## config.mk

```make
export PLATFORM = ihp-sg13g2
export DESIGN_NAME = l2_cache_lock_ctrl_flat
export DESIGN_NICKNAME = d
export VERILOG_FILES = /design/src/rtl/l2_cache_lock_ctrl_if.sv /design/src/rtl/l2_cache_lock_ctrl.sv /design/src/flat_wrapper.sv
export SDC_FILE = /design/constraint.sdc
export NUM_CORES = 2
export LEC_CHECK = 0
export ABC_CLOCK_PERIOD_IN_PS = 3560
export BUFFER_PORTS_ARGS = -buffer_cell sg13g2_buf_4
export CAP_MARGIN = 20
export CELL_PAD_IN_SITES_DETAIL_PLACEMENT = 1
export CELL_PAD_IN_SITES_GLOBAL_PLACEMENT = 1
export CORE_ASPECT_RATIO = 0.75
export CORE_MARGIN = 20
export CORE_UTILIZATION = 35
export DETAILED_ROUTE_END_ITERATION = 16
export HOLD_SLACK_MARGIN = 0.15
export PLACE_DENSITY_LB_ADDON = 0.3
export SYNTH_ARGS = -nofsm -noshare
export SYNTH_HDL_FRONTEND = slang
export SYNTH_SLANG_ARGS = --single-unit
export TNS_END_PERCENT = 1
```

## constraint.sdc

```tcl
create_clock -name clk -period 3.56 [get_ports clk]
set_clock_uncertainty 0.1 [all_clocks]
set_input_delay 0.712 -clock clk [delete_from_list [all_inputs] [get_ports clk]]
set_output_delay 0.712 -clock clk [all_outputs]
set_load 0.005 [all_outputs]
```

## src/rtl/l2_cache_lock_ctrl_if.sv

```systemverilog
// Bundles the requester handshake and the LRU access/lock port of the L2 lock controller.
// master: requesters plus L2 pipeline side; slave: the lock controller.
interface l2_cache_lock_ctrl_if #(
    parameter int unsigned NUM_REQUESTERS  = 4,
    parameter int unsigned SET_INDEX_WIDTH = 8,
    parameter int unsigned WAY_INDEX_WIDTH = 2
);
    logic [NUM_REQUESTERS-1:0]                 req_valid;
    logic [NUM_REQUESTERS*SET_INDEX_WIDTH-1:0] req_set;
    logic [NUM_REQUESTERS*WAY_INDEX_WIDTH-1:0] req_way;
    logic [NUM_REQUESTERS-1:0]                 req_lock;
    logic [NUM_REQUESTERS-1:0]                 req_ack;
    logic [NUM_REQUESTERS-1:0]                 req_reject;
    logic                                      init_done;
    logic                                      cache_access_en;
    logic                                      cache_fill_en;
    logic                                      lru_access_en;
    logic [SET_INDEX_WIDTH-1:0]                lru_access_set;
    logic                                      lru_lock_en;
    logic                                      lru_lock_value;
    logic                                      lru_access_update_en;
    logic [WAY_INDEX_WIDTH-1:0]                lru_access_update_way;

    modport master (
        output req_valid, req_set, req_way, req_lock, cache_access_en, cache_fill_en,
        input  req_ack, req_reject, init_done, lru_access_en, lru_access_set, lru_lock_en,
               lru_lock_value, lru_access_update_en, lru_access_update_way
    );

    modport slave (
        input  req_valid, req_set, req_way, req_lock, cache_access_en, cache_fill_en,
        output req_ack, req_reject, init_done, lru_access_en, lru_access_set, lru_lock_en,
               lru_lock_value, lru_access_update_en, lru_access_update_way
    );
endinterface

```

## src/rtl/l2_cache_lock_ctrl.sv

```systemverilog
// L2 way-lock controller: arbitrates lock/unlock requests onto the shared LRU access port,
// using only cycles the tag pipeline leaves idle. A per-set shadow of the lock bits lets it
// refuse locks that would pin every way and complete redundant requests without LRU traffic.
// After reset it sweeps every set/way to clear the LRU lock storage.
module l2_cache_lock_ctrl #(
    parameter int unsigned NUM_REQUESTERS  = 4,
    parameter int unsigned NUM_SETS        = 256,
    parameter int unsigned NUM_WAYS        = 4,
    parameter int unsigned SET_INDEX_WIDTH = (NUM_SETS > 1) ? $clog2(NUM_SETS) : 1,
    parameter int unsigned WAY_INDEX_WIDTH = (NUM_WAYS > 1) ? $clog2(NUM_WAYS) : 1
) (
    input logic                 clk,
    input logic                 reset,
    l2_cache_lock_ctrl_if.slave bus
);
    localparam int unsigned REQ_INDEX_WIDTH = (NUM_REQUESTERS > 1) ? $clog2(NUM_REQUESTERS) : 1;
    localparam int unsigned CNT_WIDTH       = WAY_INDEX_WIDTH + 1;
    localparam logic [SET_INDEX_WIDTH-1:0] SET_MAX = SET_INDEX_WIDTH'(NUM_SETS - 1);
    localparam logic [WAY_INDEX_WIDTH-1:0] WAY_MAX = WAY_INDEX_WIDTH'(NUM_WAYS - 1);
    localparam logic [CNT_WIDTH-1:0]       FULL_CNT = CNT_WIDTH'(NUM_WAYS - 1);

    typedef enum logic [2:0] {
        StInitIssue,
        StInitUpdate,
        StIdle,
        StIssue,
        StUpdate
    } state_e;

    state_e                     state_q, state_d;
    logic [SET_INDEX_WIDTH-1:0] init_set_q, init_set_d;
    logic [WAY_INDEX_WIDTH-1:0] init_way_q, init_way_d;
    logic                       init_done_q, init_done_d;
    logic [REQ_INDEX_WIDTH-1:0] rr_ptr_q, rr_ptr_d;
    logic [REQ_INDEX_WIDTH-1:0] grant_q, grant_d;
    logic [SET_INDEX_WIDTH-1:0] op_set_q, op_set_d;
    logic [WAY_INDEX_WIDTH-1:0] op_way_q, op_way_d;
    logic                       op_lock_q, op_lock_d;
    logic [NUM_WAYS-1:0]        shadow_q [NUM_SETS];
    logic                       shadow_we;

    logic                       grant_valid;
    logic [REQ_INDEX_WIDTH-1:0] grant_idx;
    logic [REQ_INDEX_WIDTH-1:0] cand_idx;
    int unsigned                cand;

    logic [NUM_WAYS-1:0]        cur_row;
    logic                       cur_bit;
    logic [CNT_WIDTH-1:0]       cur_count;
    logic                       redundant;
    logic                       at_limit;
    logic                       stall;

    logic                       access_en;
    logic [SET_INDEX_WIDTH-1:0] access_set;
    logic                       lock_en;
    logic                       lock_value;
    logic                       update_en;
    logic [WAY_INDEX_WIDTH-1:0] update_way;
    logic [NUM_REQUESTERS-1:0]  ack_vec;
    logic [NUM_REQUESTERS-1:0]  reject_vec;

    assign stall = bus.cache_access_en | bus.cache_fill_en;

    // Round-robin pick: first valid requester at or after the pointer.
    always_comb begin
        grant_valid = 1'b0;
        grant_idx   = '0;
        cand        = 0;
        cand_idx    = '0;
        for (int unsigned k = 0; k < NUM_REQUESTERS; k++) begin
            cand     = (32'(rr_ptr_q) + k) % NUM_REQUESTERS;
            cand_idx = REQ_INDEX_WIDTH'(cand);
            if (!grant_valid && bus.req_valid[cand_idx]) begin
                grant_valid = 1'b1;
                grant_idx   = cand_idx;
            end
        end
    end

    // Shadow lookup for the latched op: target bit, lock count, and the resulting decision.
    always_comb begin
        cur_row   = shadow_q[op_set_q];
        cur_bit   = cur_row[op_way_q];
        cur_count = '0;
        for (int unsigned w = 0; w < NUM_WAYS; w++) begin
            cur_count = cur_count + CNT_WIDTH'(cur_row[w]);
        end
        redundant = (op_lock_q == cur_bit);
        at_limit  = op_lock_q && !cur_bit && (cur_count == FULL_CNT);
    end

    // Next-state and port drive for the init sweep and request sequencing.
    always_comb begin
        state_d     = state_q;
        init_set_d  = init_set_q;
        init_way_d  = init_way_q;
        init_done_d = init_done_q;
        rr_ptr_d    = rr_ptr_q;
        grant_d     = grant_q;
        op_set_d    = op_set_q;
        op_way_d    = op_way_q;
        op_lock_d   = op_lock_q;
        shadow_we   = 1'b0;
        access_en   = 1'b0;
        access_set  = '0;
        lock_en     = 1'b0;
        lock_value  = 1'b0;
        update_en   = 1'b0;
        update_way  = '0;
        ack_vec     = '0;
        reject_vec  = '0;

        unique case (state_q)
            StInitIssue: begin
                if (!stall) begin
                    access_en  = 1'b1;
                    lock_en    = 1'b1;
                    access_set = init_set_q;
                    state_d    = StInitUpdate;
                end
            end
            StInitUpdate: begin
                update_en  = 1'b1;
                update_way = init_way_q;
                state_d    = StInitIssue;
                if (init_way_q == WAY_MAX) begin
                    init_way_d = '0;
                    if (init_set_q == SET_MAX) begin
                        init_set_d  = '0;
                        init_done_d = 1'b1;
                        state_d     = StIdle;
                    end else begin
                        init_set_d = init_set_q + SET_INDEX_WIDTH'(1);
                    end
                end else begin
                    init_way_d = init_way_q + WAY_INDEX_WIDTH'(1);
                end
            end
            StIdle: begin
                if (grant_valid) begin
                    grant_d   = grant_idx;
                    op_set_d  = bus.req_set[grant_idx*SET_INDEX_WIDTH +: SET_INDEX_WIDTH];
                    op_way_d  = bus.req_way[grant_idx*WAY_INDEX_WIDTH +: WAY_INDEX_WIDTH];
                    op_lock_d = bus.req_lock[grant_idx];
                    rr_ptr_d  = REQ_INDEX_WIDTH'((32'(grant_idx) + 1) % NUM_REQUESTERS);
                    state_d   = StIssue;
                end
            end
            StIssue: begin
                if (redundant) begin
                    ack_vec[grant_q] = 1'b1;
                    state_d          = StIdle;
                end else if (at_limit) begin
                    reject_vec[grant_q] = 1'b1;
                    state_d             = StIdle;
                end else if (!stall) begin
                    access_en  = 1'b1;
                    lock_en    = 1'b1;
                    lock_value = op_lock_q;
                    access_set = op_set_q;
                    state_d    = StUpdate;
                end
            end
            StUpdate: begin
                update_en        = 1'b1;
                update_way       = op_way_q;
                shadow_we        = 1'b1;
                ack_vec[grant_q] = 1'b1;
                state_d          = StIdle;
            end
            default: state_d = StInitIssue;
        endcase
    end

    // State, counters, latched op and shadow lock bits; reset abandons any op in flight.
    always_ff @(posedge clk) begin
        if (reset) begin
            state_q     <= StInitIssue;
            init_set_q  <= '0;
            init_way_q  <= '0;
            init_done_q <= 1'b0;
            rr_ptr_q    <= '0;
            grant_q     <= '0;
            op_set_q    <= '0;
            op_way_q    <= '0;
            op_lock_q   <= 1'b0;
            for (int s = 0; s < NUM_SETS; s++) begin
                shadow_q[s] <= '0;
            end
        end else begin
            state_q     <= state_d;
            init_set_q  <= init_set_d;
            init_way_q  <= init_way_d;
            init_done_q <= init_done_d;
            rr_ptr_q    <= rr_ptr_d;
            grant_q     <= grant_d;
            op_set_q    <= op_set_d;
            op_way_q    <= op_way_d;
            op_lock_q   <= op_lock_d;
            if (shadow_we) begin
                shadow_q[op_set_q][op_way_q] <= op_lock_q;
            end
        end
    end

    // Outputs are held quiet while reset is asserted so an interrupted op never acks.
    always_comb begin
        bus.lru_access_en         = access_en & ~reset;
        bus.lru_access_set        = reset ? '0 : access_set;
        bus.lru_lock_en           = lock_en & ~reset;
        bus.lru_lock_value        = lock_value & ~reset;
        bus.lru_access_update_en  = update_en & ~reset;
        bus.lru_access_update_way = reset ? '0 : update_way;
        bus.req_ack               = reset ? '0 : ack_vec;
        bus.req_reject            = reset ? '0 : reject_vec;
        bus.init_done             = init_done_q & ~reset;
    end
endmodule

```

## src/flat_wrapper.sv

```systemverilog
// flat-port wrapper written by rule: the top's interface ports become plain ports
module l2_cache_lock_ctrl_flat 
#(
    parameter int unsigned NUM_REQUESTERS  = 4,
    parameter int unsigned NUM_SETS        = 256,
    parameter int unsigned NUM_WAYS        = 4,
    parameter int unsigned SET_INDEX_WIDTH = (NUM_SETS > 1) ? $clog2(NUM_SETS) : 1,
    parameter int unsigned WAY_INDEX_WIDTH = (NUM_WAYS > 1) ? $clog2(NUM_WAYS) : 1
)
  (clk, reset, bus_req_valid, bus_req_set, bus_req_way, bus_req_lock, bus_cache_access_en, bus_cache_fill_en, bus_req_ack, bus_req_reject, bus_init_done, bus_lru_access_en, bus_lru_access_set, bus_lru_lock_en, bus_lru_lock_value, bus_lru_access_update_en, bus_lru_access_update_way);
  l2_cache_lock_ctrl_if #(.NUM_REQUESTERS(NUM_REQUESTERS), .SET_INDEX_WIDTH(SET_INDEX_WIDTH), .WAY_INDEX_WIDTH(WAY_INDEX_WIDTH)) bus_i ();
  input logic clk;
  input logic reset;
  input wire logic [$bits(bus_i.req_valid)-1:0] bus_req_valid;
  input wire logic [$bits(bus_i.req_set)-1:0] bus_req_set;
  input wire logic [$bits(bus_i.req_way)-1:0] bus_req_way;
  input wire logic [$bits(bus_i.req_lock)-1:0] bus_req_lock;
  input wire logic [$bits(bus_i.cache_access_en)-1:0] bus_cache_access_en;
  input wire logic [$bits(bus_i.cache_fill_en)-1:0] bus_cache_fill_en;
  output wire logic [$bits(bus_i.req_ack)-1:0] bus_req_ack;
  output wire logic [$bits(bus_i.req_reject)-1:0] bus_req_reject;
  output wire logic [$bits(bus_i.init_done)-1:0] bus_init_done;
  output wire logic [$bits(bus_i.lru_access_en)-1:0] bus_lru_access_en;
  output wire logic [$bits(bus_i.lru_access_set)-1:0] bus_lru_access_set;
  output wire logic [$bits(bus_i.lru_lock_en)-1:0] bus_lru_lock_en;
  output wire logic [$bits(bus_i.lru_lock_value)-1:0] bus_lru_lock_value;
  output wire logic [$bits(bus_i.lru_access_update_en)-1:0] bus_lru_access_update_en;
  output wire logic [$bits(bus_i.lru_access_update_way)-1:0] bus_lru_access_update_way;
  assign bus_i.req_valid = bus_req_valid;
  assign bus_i.req_set = bus_req_set;
  assign bus_i.req_way = bus_req_way;
  assign bus_i.req_lock = bus_req_lock;
  assign bus_i.cache_access_en = bus_cache_access_en;
  assign bus_i.cache_fill_en = bus_cache_fill_en;
  assign bus_req_ack = bus_i.req_ack;
  assign bus_req_reject = bus_i.req_reject;
  assign bus_init_done = bus_i.init_done;
  assign bus_lru_access_en = bus_i.lru_access_en;
  assign bus_lru_access_set = bus_i.lru_access_set;
  assign bus_lru_lock_en = bus_i.lru_lock_en;
  assign bus_lru_lock_value = bus_i.lru_lock_value;
  assign bus_lru_access_update_en = bus_i.lru_access_update_en;
  assign bus_lru_access_update_way = bus_i.lru_access_update_way;
  l2_cache_lock_ctrl #(.NUM_REQUESTERS(NUM_REQUESTERS), .NUM_SETS(NUM_SETS), .NUM_WAYS(NUM_WAYS), .SET_INDEX_WIDTH(SET_INDEX_WIDTH), .WAY_INDEX_WIDTH(WAY_INDEX_WIDTH)) u_core (.clk(clk), .reset(reset), .bus(bus_i));
endmodule
```

== Word level (Yosys, flattened, before mapping) ==
Memories as Yosys holds them, arrays and structs flattened. A register that Yosys moved wholly into a read port is not among the register bits.
Index checks and enable logic that the tools add are counted.
Cells by class
  add/subtract/negate cells: 9
  order comparisons: 9
  equality and inequality tests: 11
  shift operators: 2
  multiplexer cells: 69
  bitwise logic cells: 6
  reductions and logical operators: 18
Operators by type and width (number)
  2-to-1 mux 8 bit: 9
  2-to-1 mux 4 bit: 9
  variable part select 32 x 6 -> 8 bit: 1
  2-to-1 mux 1 bit: 25
  less-than comparator 2 x 3 -> 1 bit, second input constant: 7
  2-to-1 mux 3 bit: 6
  one-hot mux 8 bit (2 select lines): 1
  one-hot mux 3 bit (5 select lines): 1
  2-to-1 mux 2 bit: 7
  binary-select mux 1 bit (select 2 bit): 6
  == test 3 x 2 -> 1 bit, second input constant: 3
  adder 8 x 1 -> 8 bit, second input constant: 1
  == test 8 bit, second input constant: 1
  one-hot mux 4 bit (2 select lines): 1
  variable part select 8 x 4 -> 2 bit: 1
  logical AND 1 bit: 7
  adder 2 x 1 -> 2 bit, second input constant: 3
  adder 3 x 1 -> 3 bit: 2
  AND reduction 3 bit: 2
  adder 2 bit, second input constant: 2
  bitwise AND 1 bit: 4
  demux 1 bit (select 2 bit): 2
  greater-or-equal comparator 2 x 1 -> 1 bit, second input constant: 2
  zero test 1 bit: 4
  other kinds (16): 17
Word-level totals
  register bits: 29
  bits in writable memories: 1024
  output and inout port bits: 23
  memories: 1
Memory list
  u_core.shadow_q: words 256, width 4, rd ports 1, clocked after Yosys merged registers in 1, write ports 256, RTL line l2_cache_lock_ctrl.sv:39  | logic [NUM_WAYS-1:0] shadow_q [NUM_SETS];

== Depth between registers and ports, before layout ==
  word-level depth: 15
  depth in mapped cells: 19

== Worst setup path before layout ==
OpenSTA, ideal clock, no wires.
  path kind: reg-to-output
  start point: reg with a tool-made name
  end point: out bus_lru_lock_en
  arrival time: 2015 ps
  required time: 2748 ps
  setup slack: 733 ps
  cell stages (with the launch flop): 19
  cell sequence: dfrbpq_1 > buf_8 > buf_16 > buf_8 > buf_8 > mux4_1 > nor3_1 > nor3_1 > a221oi_1 > nand4_1 > o21ai_1 > buf_2 > mux4_1 > xor2_1 > nor3_2 > nand3_1 > buf_4 > nand2_1 > buf_1
RTL lines
  end, declared: RTL line flat_wrapper.sv:25  | output wire logic [$bits(bus_i.lru_lock_en)-1:0] bus_lru_lock_en;

==> flow_metrics.tcl <==
set metrics [dict create \
    cpPeakStageDelay_ns 0.26 \
    status "finished, violations left" \
    drv_cap 0 \
    drv_fanout 1 \
    syn_inst 5927 \
    core-area_um2 320000 \
    tightest_slew_ns 0.857 \
    htree_num_levels 5 \
    globalRouteTotalUtil_pct 10.6 \
    cts_buffer_depth 4 \
    endpoint_kind "output pin" \
    cts_tree "done" \
    placed_cells 7546 \
    grt_pass1_wl_um 445000 \
    synth_ff_type "dfrbpq_1" \
    io_pins 75 \
    cellPowerDensity_nw_per_um2 210 \
    drt_pass1_iterations 5 \
    ys_ff_latch 1061 \
    synth_cell_type_count 39 \
    p_total_mw 28.2 \
    die_area_um2 370000 \
    drc 0 \
    first_global_vias 52959 \
    syn_avg_cell_area_um2 19.1 \
    fin_area_um2 135000 \
    fp.dieH_um 532 \
    rows 129 \
    syn_area_um2 113000 \
    crit_fanout 5 \
    die_w_um 696 \
    path_delay_family "buffers and inverters" \
    ys_top_cells_by_area "dfrbpq_1, mux2_1, nor2b_1" \
    violations "max-fanout violations, negative setup slack" \
    hold_class "reg2reg" \
    ys_warn_count 1 \
    period_share_pct 128 \
    antenna_found_initial 1 \
    crit_end "bus_lru_access_set[2]" \
    critPathBufInv 8 \
    reg2reg_to "u_core.state_q[1]$_SDFFE_PP0P_" \
    reg2reg_slack_ns 0.06 \
    ant_nets 0 \
    nets 7795 \
    peakVddDrop_mv 5.66 \
    areaGrowthSynthToFinish_pct 19.3 \
    overflow 0 \
    hold_slack_ns 0.192 \
    hold_buffers 0 \
    fin_crit_ns 4.55 \
    synth_top_cell_area_share_pct 46.0 \
    path_class "reg2out" \
    routed_via_density 6.25 \
    hold_depth 2 \
    fmax_mhz 220 \
    clock-sinks 1061 \
    path_cells "buf_8, buf_2, and2_1, a22oi_1, o21ai_1, o21ai_1, buf_4, a221oi_1, buf_2, nand3_1, buf_4, mux4_1, xor2_1, nor3_2, nand3_1, buf_4, buf_8, o21ai_1, buf_4" \
    p_leak_nw 11700 \
    num-fill-cells 21150 \
    vias 48455 \
    dp_hpwl_um 239000 \
    instances_no_fill 7747 \
    relSlewSlack_pct 65.8 \
    startpoint_type "flop" \
    critical_path_required_ns 2.75 \
    drt_iter0_drc 2558 \
    path_common_cell "buf_4" \
    cp_num_cells 19 \
    ys_seq_area_share_pct 46.0 \
    wl_per_cell_um 39.9 \
    rsz0062_at_grt "true" \
    worst_slack_ns -0.989 \
    crit_arrival_ns 3.74 \
    drt_wl_total_um 309000 \
    setup_viol 19 \
    n_antenna_cell 0 \
    numCtsBuffers 182 \
    routabilityCongestion 0.473 \
    port_buffers 74 \
    slowest_stage "dfrbpq_1" \
    num_tap_cells 0 \
    reg2regPathDepth 22 \
    final_hold_viol_count 0 \
    root_buffer "buf_16" \
    post_dp_cell_area_um2 126000 \
    start_util_pct 35.3 \
    synth_top_area_cell "dfrbpq_1" \
    clk_pin_slew_worst_paths_ns 0.03 \
    drive_above_1_share_pct 7.54 \
    slew_viol_final 0 \
    clock_latency_ns 0.45 \
    grt_max_degree 17 \
]
## layer usage
layer | global-route usage [%] | vias to the layer above | wire length [um]
Metal5 | 0.0606 | - | 638
Metal4 | 0.239 | 26 | 7020
Metal3 | 18.9 | 806 | 151000
Metal2 | 23.5 | 23243 | 151000
Metal1 | - | 24380 | -
## logic make-up after synthesis
logic type / Yosys count / share of synthesized area [%]
DFF: 1061 / 46.0
AOI/OAI and AO/OA: 228 / 2.14
other: 1 / 0.00643
muxes: 1351 / 25.6
buffers and inverters: 793 / 6.31
xor gates and xnor gates: 13 / 0.167
and+or+nand+nor: 2480 / 19.7
## power breakdown
group | total (mW) | internal (mW) | switching [mW]
Combinational | 0.360 | 0.0754 | 0.283
Clock | 11.7 | 7.67 | 4.04
Sequential | 16.2 | 16.2 | 0.00118
Total | 28.2 | 23.9 | 4.32
## synth_stat cells, types with 10 or more instances
cell type,number
buf_2,26
nand2_1,109
nand4_1,11
buf_1,641
mux2_1,1129
and2_1,20
a22oi_1,52
nand3_1,161
o21ai_1,80
buf_8,46
nand2b_1,67
nor3_1,914
a221oi_1,41
buf_16,10
inv_1,31
nor4_1,13
buf_4,34
mux4_1,222
or2_1,16
nor2b_1,1043
nor2_1,105
dfrbpq_1,1061
a21oi_1,46
## worst min path at each step
stage,slack (ns),to,start
after floorplan,0.17,u_core.init_done_q$_SDFFE_PP0P_,u_core.init_done_q$_SDFFE_PP0P_
after global placement,0.18,u_core.init_done_q$_SDFFE_PP0P_,u_core.init_done_q$_SDFFE_PP0P_
after detailed placement,0.19,u_core.init_done_q$_SDFFE_PP0P_,u_core.init_done_q$_SDFFE_PP0P_
after CTS,0.20,u_core.init_done_q$_SDFFE_PP0P_,u_core.init_done_q$_SDFFE_PP0P_
after global routing,0.22,u_core.init_done_q$_SDFFE_PP0P_,u_core.init_done_q$_SDFFE_PP0P_
final,0.19,u_core.init_done_q$_SDFFE_PP0P_,u_core.init_done_q$_SDFFE_PP0P_
## metrics by stage
stage | setup TNS (ns) | util, % | setup WS (ns)
2_1_floorplan | 0 | - | 0.733
5_1_grt | -22.38 | 42.1 | -1.26
3_5_place_dp | -8.80 | 39.4 | -0.599
4_1_cts | -19.46 | 42.1 | -1.11
3_3_place_gp | -9.17 | 39.4 | -0.607
6_report | -16.80 | 42.1 | -0.989
## tightest hold or removal path: cells and delay by family, from the launching register on
family	cells	cell delay [ns]
buffers and inverters	1	0.04
AO/OA/AOI/OAI	1	0.05
flip-flops	1	0.16
## state kept, by name (all words and copies together) (netlist names), named ones only
name	flops
u_core.grant_q	2
u_core.init_done_q	1
u_core.init_set_q	8
u_core.init_way_q	2
u_core.op_lock_q	1
u_core.op_set_q	8
u_core.op_way_q	2
u_core.rr_ptr_q	2
u_core.shadow_q	1024
u_core.state_q	3
## area by class of cell
type                    instances  area (um2)  share of cell area [%]
repair buffers               1329       12400                    9.21
multi-input cells            4072       53900                    40.0
inverters                      36         209                   0.155
flip-flops and latches       1061       52000                    38.6
clock buffers                 188        8510                    6.31
tie cells                    1061        7700                    5.72
## repair_timing
item / CTS / global route
setup buffers: 10 / 3
pin swaps: 13 / 11
endpoints found under the hold margin: 0 / 0
endpoints found under the setup margin: 19 / 20
cloned: 0 / 0
gates resized for setup: 12 / 16
## layout by cell type, fill, tap and decap left out, types with 11 or more instances in the layout
master,count
nor2b_1,1042
buf_1,963
a221oi_1,41
mux2_1,1129
inv_1,31
buf_4,127
o21ai_1,80
and2_1,20
nand2b_1,67
tiehi,1061
buf_2,154
a21oi_1,41
nor2_1,103
buf_16,195
dfrbpq_1,1060
nor3_1,912
nand4_1,11
mux4_1,222
nand2_1,109
a22oi_1,52
or2_1,16
nand3_1,161
buf_8,78
No activity file was read; power rests on OpenSTA's default activity.
